<file path="src/rtl/aes_byte_host.sv">
`default_nettype none
// +----------------------------------------------------------------------------+
// | aes_byte_host                                                              |
// | Host initiator: serialises plaintext/key onto the AES engine byte bus,     |
// | issues start, and gathers the 16-byte ciphertext burst into a response.    |
// | Rev 1.0                                                                    |
// +----------------------------------------------------------------------------+
module aes_byte_host #(
    parameter int TIMEOUT_CYCLES = 1024
) (
    input  logic         clk,
    input  logic         rst_,
    input  logic         req_valid,
    output logic         req_ready,
    input  logic [127:0] req_pt,
    input  logic [127:0] req_key,
    input  logic         req_load_key,
    output logic         resp_valid,
    input  logic         resp_ready,
    output logic [127:0] resp_ct,
    output logic         resp_err,
    output logic [1:0]   eng_cmd,
    output logic [7:0]   eng_din,
    input  logic         eng_ready,
    input  logic [7:0]   eng_dout,
    input  logic         eng_dok
);
    localparam int            TW        = $clog2(TIMEOUT_CYCLES + 1);
    localparam logic [TW-1:0] C_TIMEOUT = TW'(TIMEOUT_CYCLES);
    localparam logic [1:0]    C_CMD_ID  = 2'b00;
    localparam logic [1:0]    C_CMD_SP  = 2'b01;
    localparam logic [1:0]    C_CMD_SK  = 2'b10;
    localparam logic [1:0]    C_CMD_ST  = 2'b11;

    typedef enum logic [2:0] {
        S_IDLE     = 3'd0,
        S_WAIT_RDY = 3'd1,
        S_SEND_PT  = 3'd2,
        S_SEND_KEY = 3'd3,
        S_START    = 3'd4,
        S_RECV     = 3'd5,
        S_DONE     = 3'd6
    } state_t;

    state_t        r_state, w_state;
    logic [127:0]  r_pt, w_pt;
    logic [127:0]  r_key, w_key;
    logic [127:0]  r_ct, w_ct;
    logic          r_load_key, w_load_key;
    logic [3:0]    r_bcnt, w_bcnt;
    logic [TW-1:0] r_tcnt, w_tcnt;
    logic [TW-1:0] w_tcnt_inc;
    logic [1:0]    r_cmd, w_cmd;
    logic [7:0]    r_din, w_din;
    logic          r_req_ready, w_req_ready;
    logic          r_resp_valid, w_resp_valid;
    logic          r_resp_err, w_resp_err;

    always_ff @(posedge clk) begin
        if (rst_) begin
            r_state      <= S_IDLE;
            r_pt         <= '0;
            r_key        <= '0;
            r_ct         <= '0;
            r_load_key   <= 1'b0;
            r_bcnt       <= '0;
            r_tcnt       <= '0;
            r_cmd        <= C_CMD_ID;
            r_din        <= 8'h00;
            r_req_ready  <= 1'b1;
            r_resp_valid <= 1'b0;
            r_resp_err   <= 1'b0;
        end else begin
            r_state      <= w_state;
            r_pt         <= w_pt;
            r_key        <= w_key;
            r_ct         <= w_ct;
            r_load_key   <= w_load_key;
            r_bcnt       <= w_bcnt;
            r_tcnt       <= w_tcnt;
            r_cmd        <= w_cmd;
            r_din        <= w_din;
            r_req_ready  <= w_req_ready;
            r_resp_valid <= w_resp_valid;
            r_resp_err   <= w_resp_err;
        end
    end

    assign w_tcnt_inc = r_tcnt + TW'(1);

    // r_pt/r_key are shift registers: the byte to present next is always in [127:120].
    always_comb begin
        w_state      = r_state;
        w_pt         = r_pt;
        w_key        = r_key;
        w_ct         = r_ct;
        w_load_key   = r_load_key;
        w_bcnt       = r_bcnt;
        w_tcnt       = r_tcnt;
        w_cmd        = r_cmd;
        w_din        = r_din;
        w_req_ready  = r_req_ready;
        w_resp_valid = r_resp_valid;
        w_resp_err   = r_resp_err;
        case (r_state)
            S_IDLE: begin
                if (req_valid) begin
                    w_pt        = req_pt;
                    w_key       = req_key;
                    w_load_key  = req_load_key;
                    w_ct        = '0;
                    w_resp_err  = 1'b0;
                    w_req_ready = 1'b0;
                    w_state     = S_WAIT_RDY;
                end
            end
            S_WAIT_RDY: begin
                if (eng_ready) begin
                    w_cmd   = C_CMD_SP;
                    w_din   = r_pt[127:120];
                    w_pt    = {r_pt[119:0], 8'h00};
                    w_bcnt  = 4'd0;
                    w_state = S_SEND_PT;
                end
            end
            S_SEND_PT: begin
                if (r_bcnt == 4'd15) begin
                    w_bcnt = 4'd0;
                    if (r_load_key) begin
                        w_cmd   = C_CMD_SK;
                        w_din   = r_key[127:120];
                        w_key   = {r_key[119:0], 8'h00};
                        w_state = S_SEND_KEY;
                    end else begin
                        w_cmd   = C_CMD_ST;
                        w_din   = 8'h00;
                        w_tcnt  = '0;
                        w_state = S_START;
                    end
                end else begin
                    w_din  = r_pt[127:120];
                    w_pt   = {r_pt[119:0], 8'h00};
                    w_bcnt = r_bcnt + 4'd1;
                end
            end
            S_SEND_KEY: begin
                if (r_bcnt == 4'd15) begin
                    w_bcnt  = 4'd0;
                    w_cmd   = C_CMD_ST;
                    w_din   = 8'h00;
                    w_tcnt  = '0;
                    w_state = S_START;
                end else begin
                    w_din  = r_key[127:120];
                    w_key  = {r_key[119:0], 8'h00};
                    w_bcnt = r_bcnt + 4'd1;
                end
            end
            S_START: begin
                if (eng_dok) begin
                    w_ct    = {r_ct[119:0], eng_dout};
                    w_cmd   = C_CMD_ID;
                    w_bcnt  = 4'd1;
                    w_state = S_RECV;
                end else if (w_tcnt_inc == C_TIMEOUT) begin
                    w_tcnt       = w_tcnt_inc;
                    w_cmd        = C_CMD_ID;
                    w_ct         = '0;
                    w_resp_err   = 1'b1;
                    w_resp_valid = 1'b1;
                    w_state      = S_DONE;
                end else begin
                    w_tcnt = w_tcnt_inc;
                end
            end
            S_RECV: begin
                if (eng_dok) begin
                    w_ct = {r_ct[119:0], eng_dout};
                    if (r_bcnt == 4'd15) begin
                        w_resp_err   = 1'b0;
                        w_resp_valid = 1'b1;
                        w_state      = S_DONE;
                    end else begin
                        w_bcnt = r_bcnt + 4'd1;
                    end
                end else begin
                    // Burst ended early: report error, keep the partial ciphertext.
                    w_resp_err   = 1'b1;
                    w_resp_valid = 1'b1;
                    w_state      = S_DONE;
                end
            end
            S_DONE: begin
                if (resp_ready) begin
                    w_resp_valid = 1'b0;
                    w_req_ready  = 1'b1;
                    w_bcnt       = 4'd0;
                    w_tcnt       = '0;
                    w_state      = S_IDLE;
                end
            end
            default: begin
                w_state = S_IDLE;
            end
        endcase
    end

    assign req_ready  = r_req_ready;
    assign resp_valid = r_resp_valid;
    assign resp_ct    = r_ct;
    assign resp_err   = r_resp_err;
    assign eng_cmd    = r_cmd;
    assign eng_din    = r_din;

endmodule
`default_nettype wire

</file>
<file path="config.mk">
export PLATFORM = asap7
export DESIGN_NAME = aes_byte_host
export DESIGN_NICKNAME = d
export VERILOG_FILES = /design/src/rtl/aes_byte_host.sv
export SDC_FILE = /design/constraint.sdc
export NUM_CORES = 1
export LEC_CHECK = 0
export BUFFER_PORTS_ARGS = -buffer_cell BUFx2_ASAP7_75t_R
export CAP_MARGIN = 15
export CORE_ASPECT_RATIO = 1.4
export CORE_UTILIZATION = 43
export CORNER = TC
export DETAILED_ROUTE_END_ITERATION = 10
export HOLD_SLACK_MARGIN = 6.0
export PLACE_DENSITY = 0.75
export SETUP_SLACK_MARGIN = 50.0
export SLEW_MARGIN = 10
export SYNTH_ARGS = -nofsm -noshare
export SYNTH_HDL_FRONTEND = slang
export SYNTH_SLANG_ARGS = --single-unit
</file>
<file path="constraint.sdc">
# times in ps, capacitances in fF
create_clock -name clk -period 330 [get_ports clk]
set_clock_uncertainty 20 [all_clocks]
set_input_delay 16.5 -clock clk [delete_from_list [all_inputs] [get_ports clk]]
set_output_delay 16.5 -clock clk [all_outputs]
set_load 2 [all_outputs]
</file>
---- Word-level counts from Yosys, hierarchy flattened ----
Index checks and enable logic that the tools add are counted.
word-level totals
  flip-flop bits (word level) ............. 416
  input port bits ......................... 271
  output and inout bits ................... 141
  word-level logic and storage cells ...... 123
operators by class
  $add $sub $neg .......................... 2
  equal/unequal tests ..................... 24
  multiplexer cells ....................... 62
  reductions and logical operators ........ 23
operators with widths
  kind                                                              count
  128-bit 2-to-1 mux                                                11
  128-bit case mux with 3 select lines                              3
  11-bit 2-to-1 mux                                                 5
  11-bit case mux with 4 select lines                               1
  8-bit 2-to-1 mux                                                  4
  3-bit 2-to-1 mux                                                  10
  2-bit != test (second input constant)                             14
  4-bit 2-to-1 mux                                                  6
  8-bit case mux with 3 select lines                                1
  3-bit case mux with 7 select lines                                1
  4-bit case mux with 5 select lines                                1
  5-bit AND reduction                                               4
  3-bit nonzero test                                                5
  6-bit AND reduction                                               2
  11-bit by 1-bit adder with 11-bit output (second input constant)  1
  11-bit == test (second input constant)                            1
  1-bit 2-to-1 mux                                                  10
  2-bit 2-to-1 mux                                                  5
  3-bit == test (second input constant)                             3
  2-bit case mux with 4 select lines                                1
  4-bit AND reduction                                               2
  4-bit nonzero test                                                2
  7-bit AND reduction                                               1
  3-bit by 2-bit == test with 1-bit output (second input constant)  2
  12 further kinds                                                  15

---- Logic depth before layout (Yosys ltp) ----
Gate-level depths: netlist of run 1.
  depth after elaboration ................. 5
  gate-level depth with buffers ........... 8
  gate-level depth less buffers ........... 5

---- Worst setup path before layout of run 1 ----
Ideal clock, no wire load.
  kind .................................... register -> register
  start ................................... reg r_tcnt[2]
  end ..................................... reg r_ct[15], in the netlist resp_ct[15]
  library setup time ...................... 20.5 ps
  arrival ................................. 316.2 ps
  data required time ...................... 289.5 ps
  slack ................................... -26.7 ps
  cell stages (with the launch flop) ...... 8
  buffers on the path ..................... 2
  period minus slack after synthesis ...... 356.7 ps
  path through ............................ DFFHQNx1 > OR4x1 > OR4x1 > AO221x1 > BUFx3 > BUFx2 > OR3x1 > NAND2x1
on the way
  cells in the longest elaborated chain, start to end .. 4
ends and longest elaborated chain
  item                                      RTL line  text
  from (decl)                               51        logic [TW-1:0] r_tcnt, w_tcnt;
  from (signal assigned)                    80        r_tcnt <= w_tcnt;
  11-bit by 1-bit adder with 11-bit output  89        assign w_tcnt_inc = r_tcnt + TW'(1);
  11-bit == test                            165       end else if (w_tcnt_inc == C_TIMEOUT) begin
  3-bit != test (no line)                   --
  4-bit AND reduction (no line)             --
  to (signal assigned)                      77        r_ct <= w_ct;
  to (decl)                                 48        logic [127:0] r_ct, w_ct;
Every way passes these cells.
A chain may end at the register's enable or synchronous reset.

---- Worst setup path in the final report of run 1 ----
  start ................................... reg r_state[2]
  end ..................................... reg r_key[90]
on the way
  cells in the longest elaborated chain, start to end .. 3
  elaborated cells between the ends (all ways) .. 10
  those cells by class .................... eq/ne: 6; mux: 1; reduce/logical: 3
ends and longest elaborated chain
  item                                                                           RTL line  text
  from (decl)                                                                    45        state_t r_state, w_state;
  from (signal assigned)                                                         74        r_state <= w_state;
  3-bit by 2-bit == test with 1-bit output or 3-bit logical NOT (tied branches)  105       case (r_state)
  2-bit != test (no line) or 3-bit nonzero test (tied branches)                  --
  5-bit AND reduction (no line)                                                  --
  to (signal assigned)                                                           76        r_key <= w_key;
  to (decl)                                                                      47        logic [127:0] r_key, w_key;
Several ways; a longest one is shown, not always the timed one.

==> flow_summary.toml, run 1 <==
[timing]
finalWorstSetupSlack_ps = -27.4
min_period_ps = 357
max_freq_mhz = 2800
drv_slew = 0
tightestPinTransition_ps = 247
max_slew_margin_pct = 23.0
setup_viol = 58
post-route-period-util_pct = 108
holdWs_ps = 6.04
rsz0062_at_grt = "yes"
final_hold_viol_count = 0

[hold_path]
min_path_type = "in -> reg"
hold_start = "rst_"
hold_path_depth = 5
worstHoldEndpoint = "r_state[2]"

[yosys]
ys_types = 30
synth_fp_nets = 2399
synthesis.instances = 2128
synth_area_um2 = 293
synth.avg_cell_area_um2 = 0.138
synth_seq_cells = 416
ys_warn_count = 1
yosysSeqAreaShare_pct = 41.4

[floorplan]
initial_core_util_pct = 43.2
die_w_um = 24.1
die_y_um = 32.9
fp.coreArea_um2 = 678
io_pins = 412
row_count = 114
dieArea_um2 = 791

[grt]
grt_max_degree = 113
grt_pass1_wl_um = 12200
grt_overflow = 0
grt_usage_pct = 11.6
grt_pass1_vias = 23000

[pwr]
clock_power_share_pct = 14.7
power.switching_mw = 2.81
ir_drop_v = 0.00988
p_int_mw = 4.61
power.density_nw_per_um2 = 17200
p_leak_nw = 377
finalPower_mw = 7.42
swShare_pct = 37.9
power_frac_seq_pct = 33.8
p_comb_share_pct = 51.5

[clock_tree]
clock_latency_ps = 96
cts_tree = "built"
cts_made_buffers = 22
ctsHtreeMaxLevel = 1
clock_path_buffers = 3
root_buffer = "BUFx8"
cts_sinks = 416
path_clk_slew_ps = 18

[worst_setup_path]
r2r-start = "r_state[2]"
required_ps = 387
crit-reg2reg-capture = "r_key[90]"
critPathArrivalTime_ps = 414
start_kind = "flip-flop"
reg2reg_slack_ps = -27
endpoint_kind = "flip-flop"
rr_worst_depth = 7
critPathMaxFanout = 77
worstSetupPathType = "reg -> reg"

[routing]
ant_nets = 0
vias = 28700
routedWlPerCell_um = 2.64
via_per_inst = 7.43
post-route-drc-count = 0
dr.pass1.iters = 4
drt_iter0_drc = 962
wirelength_um = 10200

[final_layout]
diodes = 0
drive_above_1_share_pct = 56.1
final_util_pct = 63.5
num-nets-final = 3894
area_growth_pct = 46.9
stdcell_area_um2 = 431

[placement]
placed_cell_area_um2 = 327
gp_congestion = 0.566
io_buffer_count = 411
dpl.hpwl_um = 4970
pre_cts_ws_ps = -0.122

[flow_run]
drv_cap = 0

[status]
violations = "setup timing"
status = "finished, violations left"
[sequential cells by signal, summed over array words and instances (netlist names)]
name and cells:
req_ready 1, r_bcnt 4, resp_ct 128, resp_valid 1
r_load_key 1, eng_din 8, eng_cmd 2, r_state 3
r_tcnt 11, r_pt 128, r_key 128, resp_err 1
[metrics by stage]
step                      std cells  setup TNS (ps)
final                          3865            -466
after detailed placement       2659          -0.122
after CTS                      3285               0
after floorplan                2128           -3909
after global placement         2659               0
after global routing           3865            -454
[kinds of logic (layout without fill, tap and decap cells)]
family          Yosys count  in the layout  share of synthesized area [%]
simple gates            746            747                           22.5
buf+inv                 383           1891                           7.96
compound gates          582            582                           28.1
flops                   416            416                           41.4
xor+xnor                  1              1                         0.0547
[how the worst max path moves through the flow]
stage | start | to | cells after the start
detailed placement | r_state[2] | r_pt[2] | 8
CTS | r_tcnt[9] | resp_ct[124] | 7
global placement | r_tcnt[9] | resp_ct[118] | 6
global route | r_state[2] | r_key[90] | 7
finish | r_state[2] | r_key[90] | 7
floorplan | r_bcnt[0] | r_pt[122] | 7
[cells in the mapped netlist]
master | instances | area (um2)
AND2x2 | 9 | 0.787
AND3x1 | 28 | 2.45
AND4x1 | 4 | 0.408
AND5x1 | 4 | 0.467
AO21x1 | 26 | 2.27
AO221x1 | 5 | 0.729
AO31x2 | 2 | 0.467
AO32x1 | 6 | 0.700
AOI211x1 | 242 | 42.3
AOI21x1 | 6 | 0.700
AOI221x1 | 13 | 2.65
BUFx2 | 187 | 13.6
BUFx3 | 16 | 1.40
BUFx6f | 4 | 0.583
DFFHQNx1 | 416 | 121
INVx1 | 176 | 7.70
NAND2x1 | 376 | 32.9
NAND2x2 | 1 | 0.146
NAND3x1 | 3 | 0.481
NOR2x1 | 34 | 2.97
NOR3x1 | 1 | 0.160
OA211x2 | 248 | 28.9
OA21x2 | 31 | 3.16
OAI21x1 | 2 | 0.233
OAI22x1 | 1 | 0.146
OR2x2 | 16 | 1.40
OR3x1 | 260 | 22.7
OR4x1 | 9 | 0.919
OR4x2 | 1 | 0.117
XOR2x2 | 1 | 0.160
[layer usage]
layer	track usage, %	vias to the layer above	wire length [um]
M7	0	-	4
M6	0	2	0
M5	2.39	2	536
M4	2.47	438	1190
M3	25.3	2754	5360
M2	25.7	15100	3120
M1	-	10500	-
[critical path, stage by stage, from the launching register on]
cell,delay [ps]
DFFHQNx1,73
BUFx3,33
BUFx3,22
NAND2x2,16
BUFx24,31
NAND2x1,28
OA211x2,49
AOI211x1,16
[power groups by stage]
stage	Sequential [mW]	Clock (mW)	Combinational (mW)
3_5_place_dp	2.53	0	2.83
6_report	2.51	1.09	3.82
4_1_cts	2.48	1.08	3.19
5_1_grt	2.52	1.12	3.92
3_3_place_gp	2.53	0	2.81
2_1_floorplan	2.49	0	2.58
[what timing repair did]
action                     4_1_cts  5_1_grt
hold buffers                   549      543
pin swaps                       21      104
hold endpoints to repair       332      270
gates resized for setup         44       68
setup buffers                   29       22
setup endpoints to repair      413      414
gates cloned                    10       15
[area by class of cell]
| class | count | area [um2] |
|---|---|---|
| clock inverters | 8 | 1.22 |
| multi-input cells | 1330 | 150 |
| inverters | 176 | 7.77 |
| repair buffers | 1677 | 136 |
| clock buffers | 30 | 8.25 |
| fillers | 2379 | 248 |
| flip-flops and latches | 416 | 121 |
| well taps | 228 | 6.65 |
[cells in the final DEF (no fill, tap or decap), types with 3 or more instances in the layout]
cell type     n
BUFx4f       12
AO32x1        6
BUFx12f      32
AOI221x1     13
INVx1       173
AO21x1       25
BUFx10        8
AO221x1       3
AOI21x1       6
OA211x2     248
AOI211x1    242
OA21x2       31
AND5x1        3
BUFx8         5
DFFHQNx1    415
OR4x1         9
OR3x1       260
BUFx3        83
AND2x2        8
BUFx6f       31
NAND2x1     370
AND3x1       27
OR2x2        16
AND4x1        4
NOR2x1       34
BUFx16f      25
INVx3         4
BUFx24        4
NAND2x2       7
BUFx2      1504
Note: power is estimated with default switching activity, not from simulation.
==> run 2: changes to the inputs <==
--- a/config.mk
+++ b/config.mk
@@ -6,13 +6,13 @@
 export NUM_CORES = 1
 export LEC_CHECK = 0
 export BUFFER_PORTS_ARGS = -buffer_cell BUFx2_ASAP7_75t_R
-export CAP_MARGIN = 15
 export CORE_ASPECT_RATIO = 1.4
 export CORE_UTILIZATION = 43
 export CORNER = TC
 export DETAILED_ROUTE_END_ITERATION = 10
 export HOLD_SLACK_MARGIN = 6.0
 export PLACE_DENSITY = 0.75
+export REMOVE_ABC_BUFFERS = 1
 export SETUP_SLACK_MARGIN = 50.0
 export SLEW_MARGIN = 10
 export SYNTH_ARGS = -nofsm -noshare
==> run 2 against run 1 <==
Against the previous run: the flow still finishes with violations (setup timing); design area is 1.9% lower; worst setup slack improved by 11 ps; non-clock buffer count is 44 lower; combinational power down 8.6%; critical endpoint is now resp_ct[127]; wire length is 6.2% lower; hold slack improved by 3.3 ps; largest cell class unchanged; global-route usage decreased by 0.62 points; via count shrank 2.4%; clock power hardly changed; sequential share of layout area up 0.54 points; first-iteration DRC count decreased by 15%; highest routed layer unchanged; cell count down 1.1%.
==> flow_summary.toml, run 2 (synthesized netlist as in run 1, its figures left out) <==
[status]
status = "finished, violations left"
violations = "setup timing"

[floorplan]
io_pins = 412
initial_core_util_pct = 43.2
die_w_um = 24.1
dieArea_um2 = 791
row_count = 114
fp.coreArea_um2 = 678
die_y_um = 32.9

[routing]
routedWlPerCell_um = 2.50
dr.pass1.iters = 7
vias = 28000
via_per_inst = 7.33
drt_iter0_drc = 818
post-route-drc-count = 0
wirelength_um = 9570
ant_nets = 0

[placement]
placed_cell_area_um2 = 325
dpl.hpwl_um = 4650
gp_congestion = 0.574
io_buffer_count = 411
pre_cts_ws_ps = -2.38
dp_cells = 2653

[worst_setup_path]
worstSetupPathType = "reg -> reg"
endpoint_kind = "flip-flop"
required_ps = 385
reg2reg_slack_ps = -17
r2r-start = "r_tcnt[2]"
crit-reg2reg-capture = "resp_ct[127]"
critPathMaxFanout = 17
rr_worst_depth = 7
start_kind = "flip-flop"
critPathArrivalTime_ps = 402

[final_layout]
layout_common_cells = "BUFx2, DFFHQNx1, NAND2x1"
final_common_cell = "BUFx2"
stdcell_count = 3821
area_growth_pct = 44.1
stdcell_area_um2 = 422
drive_above_1_share_pct = 55.3
num-nets-final = 3849
diodes = 0
num-fill-cells = 2473
final_util_pct = 62.3

[hold_path]
worstHoldEndpoint = "r_state[2]"
min_path_type = "in -> reg"
hold_path_depth = 6
hold_start = "rst_"

[pwr]
swShare_pct = 37.5
p_int_mw = 4.43
finalPower_mw = 7.09
power.density_nw_per_um2 = 16800
p_comb_share_pct = 49.2
power.switching_mw = 2.66
power_frac_seq_pct = 35.2
ir_drop_v = 0.00970
clock_power_share_pct = 15.6
p_leak_nw = 364

[grt]
grt_pass1_vias = 22300
grt_pass1_wl_um = 11600
grt_max_degree = 118
grt_usage_pct = 10.9
grt_overflow = 0

[clock_tree]
clock_latency_ps = 96
clock_path_buffers = 3
ctsHtreeMaxLevel = 1
root_buffer = "BUFx8"
cts_sinks = 416
path_clk_slew_ps = 20
cts_made_buffers = 22
cts_tree = "built"

[timing]
holdWs_ps = 9.31
max_freq_mhz = 2880
min_period_ps = 347
timing.setup.tns_ps = -1495
setup_viol = 243
rsz0062_at_grt = "yes"
drv_slew = 0
tightestPinTransition_ps = 269
finalWorstSetupSlack_ps = -16.7
post-route-period-util_pct = 105
final_hold_viol_count = 0
max_slew_margin_pct = 15.8

[flow_run]
drv_cap = 0
[run 2: final cells by class]
class	count	area (um2)	share of cell area, %
multi-input combinational	1329	149	35.2
timing repair buffer	1633	129	30.5
sequential	416	121	28.7
clock buffer	33	8.84	2.09
inverter	176	7.73	1.83
tap	228	6.65	1.57
clock inverter	6	0.554	0.131
[run 2: worst max-delay path by stage]
stage | from | to | slack [ps]
6_report | r_tcnt[2] | resp_ct[127] | -17
5_1_grt | r_bcnt[2] | r_key[68] | -21
4_1_cts | r_tcnt[2] | resp_ct[1] | -1
3_5_place_dp | r_tcnt[2] | resp_ct[116] | -2
3_3_place_gp | r_tcnt[9] | resp_ct[100] | 1
2_1_floorplan | r_state[1] | r_key[100] | -793
[run 2: repair_timing]
action / CTS / global route
cloned: 3 / 11
setup endpoints to repair: 411 / 412
gates resized for setup: 31 / 60
setup buffers: 3 / 18
endpoints found under the hold margin: 302 / 279
hold buffers: 540 / 554
pin swaps: 62 / 31
[run 2: metal layers]
layer	part of all wire [%]	wire length, um	vias up	track usage, %
M3	52	4990	2567	23.5
M2	32	3020	14700	24.9
M7	0.13	12	-	0
M1	-	-	10400	-
M4	12	1110	386	2.74
M6	0.031	3	6	0
M5	4.5	435	10	1.90
[run 2: critical path, stage by stage, from the launching register on]
cell	delay, ps
DFFHQNx1	57
OR4x1	46
OR4x1	41
AO221x2	42
BUFx12f	21
BUFx6f	33
OR3x1	35
NAND2x1	19
[run 2: power by group through the flow]
stage	sequential, mW	combinational, mW	clock [mW]
after CTS	2.47	3.00	1.11
final	2.49	3.49	1.10
after global routing	2.51	3.59	1.15
after global placement	2.52	2.75	0
after detailed placement	2.52	2.78	0
after floorplan	2.31	1.55	0
==> run 3: changes to the inputs <==
==> constraint.sdc (replaced) <==
# times in ps, capacitances in fF
create_clock -name clk -period 330 [get_ports clk]
set_clock_uncertainty 20 [all_clocks]
set_input_delay 33 -clock clk [delete_from_list [all_inputs] [get_ports clk]]
set_output_delay 33 -clock clk [all_outputs]
set_load 2 [all_outputs]
==> run 3 against run 2 <==
Against the previous run: the run still ends with setup timing unresolved; sequential power barely moved; flip-flop and latch count did not move; register-to-register slack gained 9 ps; highest routed layer unchanged; core utilization down 2.6 points; global-route usage up 0.36 points; worst setup slack gained 9.1 ps; largest cell class unchanged; cell count fell by 6.5%; combinational power fell by 1%.
==> flow_summary.toml, run 3 (synthesized netlist as in run 1, its figures left out) <==
[floorplan]
initial_core_util_pct = 43.2
dieArea_um2 = 791
die_w_um = 24.1
fp.coreArea_um2 = 678
row_count = 114
io_pins = 412
die_y_um = 32.9

[worst_setup_path]
critPathMaxFanout = 30
required_ps = 384
crit-reg2reg-capture = "r_pt[18]"
rr_worst_depth = 7
endpoint_kind = "flip-flop"
start_kind = "flip-flop"
r2r-start = "r_bcnt[3]"
critPathArrivalTime_ps = 392
reg2reg_slack_ps = -8
worstSetupPathType = "reg -> reg"

[final_layout]
diodes = 0
seq_area_um2 = 121
drive_above_1_share_pct = 52.0
num-fill-cells = 2540
final_util_pct = 59.7
multi_input_area_um2 = 149
area_growth_pct = 38.2
stdcell_area_um2 = 405
num-nets-final = 3599
layout_common_cells = "BUFx2, DFFHQNx1, NAND2x1"
final_common_cell = "BUFx2"

[clock_tree]
clock_latency_ps = 95
cts_sinks = 416
root_buffer = "BUFx8"
path_clk_slew_ps = 18
cts_made_buffers = 23
clock_path_buffers = 3
ctsHtreeMaxLevel = 1
cts_tree = "built"

[grt]
grt_usage_pct = 11.3
grt_pass1_vias = 22900
grt_max_degree = 97
grt_overflow = 0
grt_pass1_wl_um = 11900

[flow_run]
drv_cap = 0

[placement]
gp_congestion = 0.583
dpl.hpwl_um = 4770
io_buffer_count = 411
placed_cell_area_um2 = 328

[timing]
max_freq_mhz = 2960
drv_slew = 0
final_hold_viol_count = 0
setup_viol = 29
timing.setup.tns_ps = -108
finalWorstSetupSlack_ps = -7.67
tightestPinTransition_ps = 244
min_period_ps = 338
rsz0062_at_grt = "yes"
max_slew_margin_pct = 23.8
post-route-period-util_pct = 102

[status]
status = "finished, violations left"
violations = "setup timing"

[routing]
ant_nets = 0
routedWlPerCell_um = 2.50
drt_iter0_drc = 811
post-route-drc-count = 0
wirelength_um = 8910
via_per_inst = 7.35
dr.pass1.iters = 4
vias = 26200

[pwr]
power.density_nw_per_um2 = 17600
p_leak_nw = 348
ir_drop_v = 0.0112
finalPower_mw = 7.11

[hold_path]
min_path_type = "in -> reg"
hold_path_depth = 4
worstHoldEndpoint = "r_pt[114]"
hold_start = "rst_"
## run 3: cell count changes in the layout (fill, tap and decap cells not counted), sizes merged
| cell | change |
|---|---|
| CKINVDC | +2 |
| BUF | -251 |
| INV | -2 |
| AO31 | +1 |
## run 3: critical path, stage by stage (launching register included)
cell and delay, ps:
DFFHQNx1 55, OR4x2 58, NAND2x2 19, AOI221x1 24, BUFx6f 29, BUFx12f 26, OA211x2 47, AOI211x1 23
## run 3: repair_timing
action / 4_1_cts / 5_1_grt
hold buffers: 548 / 269
gates cloned: 11 / 4
endpoints found under the hold margin: 284 / 253
gates resized for setup: 47 / 14
pin swaps: 10 / 23
setup buffers: 13 / 12
endpoints found under the setup margin: 410 / 413
## run 3: metrics by stage
| stage | cells | setup slack, ps | hold slack (ps) |
|---|---|---|---|
| 2_1_floorplan | 1921 | -793 | 7.71 |
| 3_3_place_gp | 2674 | 0.650 | 37.0 |
| 3_5_place_dp | 2674 | -1.73 | 36.8 |
| 4_1_cts | 3286 | 6.42 | -32.8 |
| 5_1_grt | 3571 | -10.1 | 1.51 |
| 6_report | 3571 | -7.67 | 4.58 |
## run 3: final cells by class
type,count,area share [%]
clock buffers,34,2.35
repair buffers,1381,27.1
flip-flops and latches,416,30.0
multi-input cells,1330,36.8
clock inverters,6,0.256
inverters,176,1.91
well taps,228,1.64
## run 3: worst max path at each step
stage | cells after the start | to | from
2_1_floorplan | 4 | r_key[100] | r_state[1]
3_5_place_dp | 6 | resp_ct[84] | r_tcnt[9]
5_1_grt | 7 | r_pt[84] | r_bcnt[3]
6_report | 7 | r_pt[18] | r_bcnt[3]
3_3_place_gp | 6 | resp_ct[108] | r_tcnt[9]
4_1_cts | 7 | resp_ct[17] | r_tcnt[9]
## run 3: where the power goes
part | internal, mW | switching, mW
Clock | 0.620 | 0.548
Combinational | 1.61 | 1.84
Sequential | 2.23 | 0.272
Total | 4.46 | 2.66
## run 3: metal layers
metal | share of wire, % | global-route usage [%] | vias to the layer above | wire length (um)
M1 | - | - | 9872 | -
M2 | 32 | 25.3 | 13800 | 2890
M3 | 52 | 24.3 | 2202 | 4670
M4 | 11 | 2.54 | 312 | 971
M5 | 4.2 | 2.48 | 7 | 374
M6 | 0.011 | 0.00781 | 5 | 1
M7 | 0.10 | 0.105 | - | 9
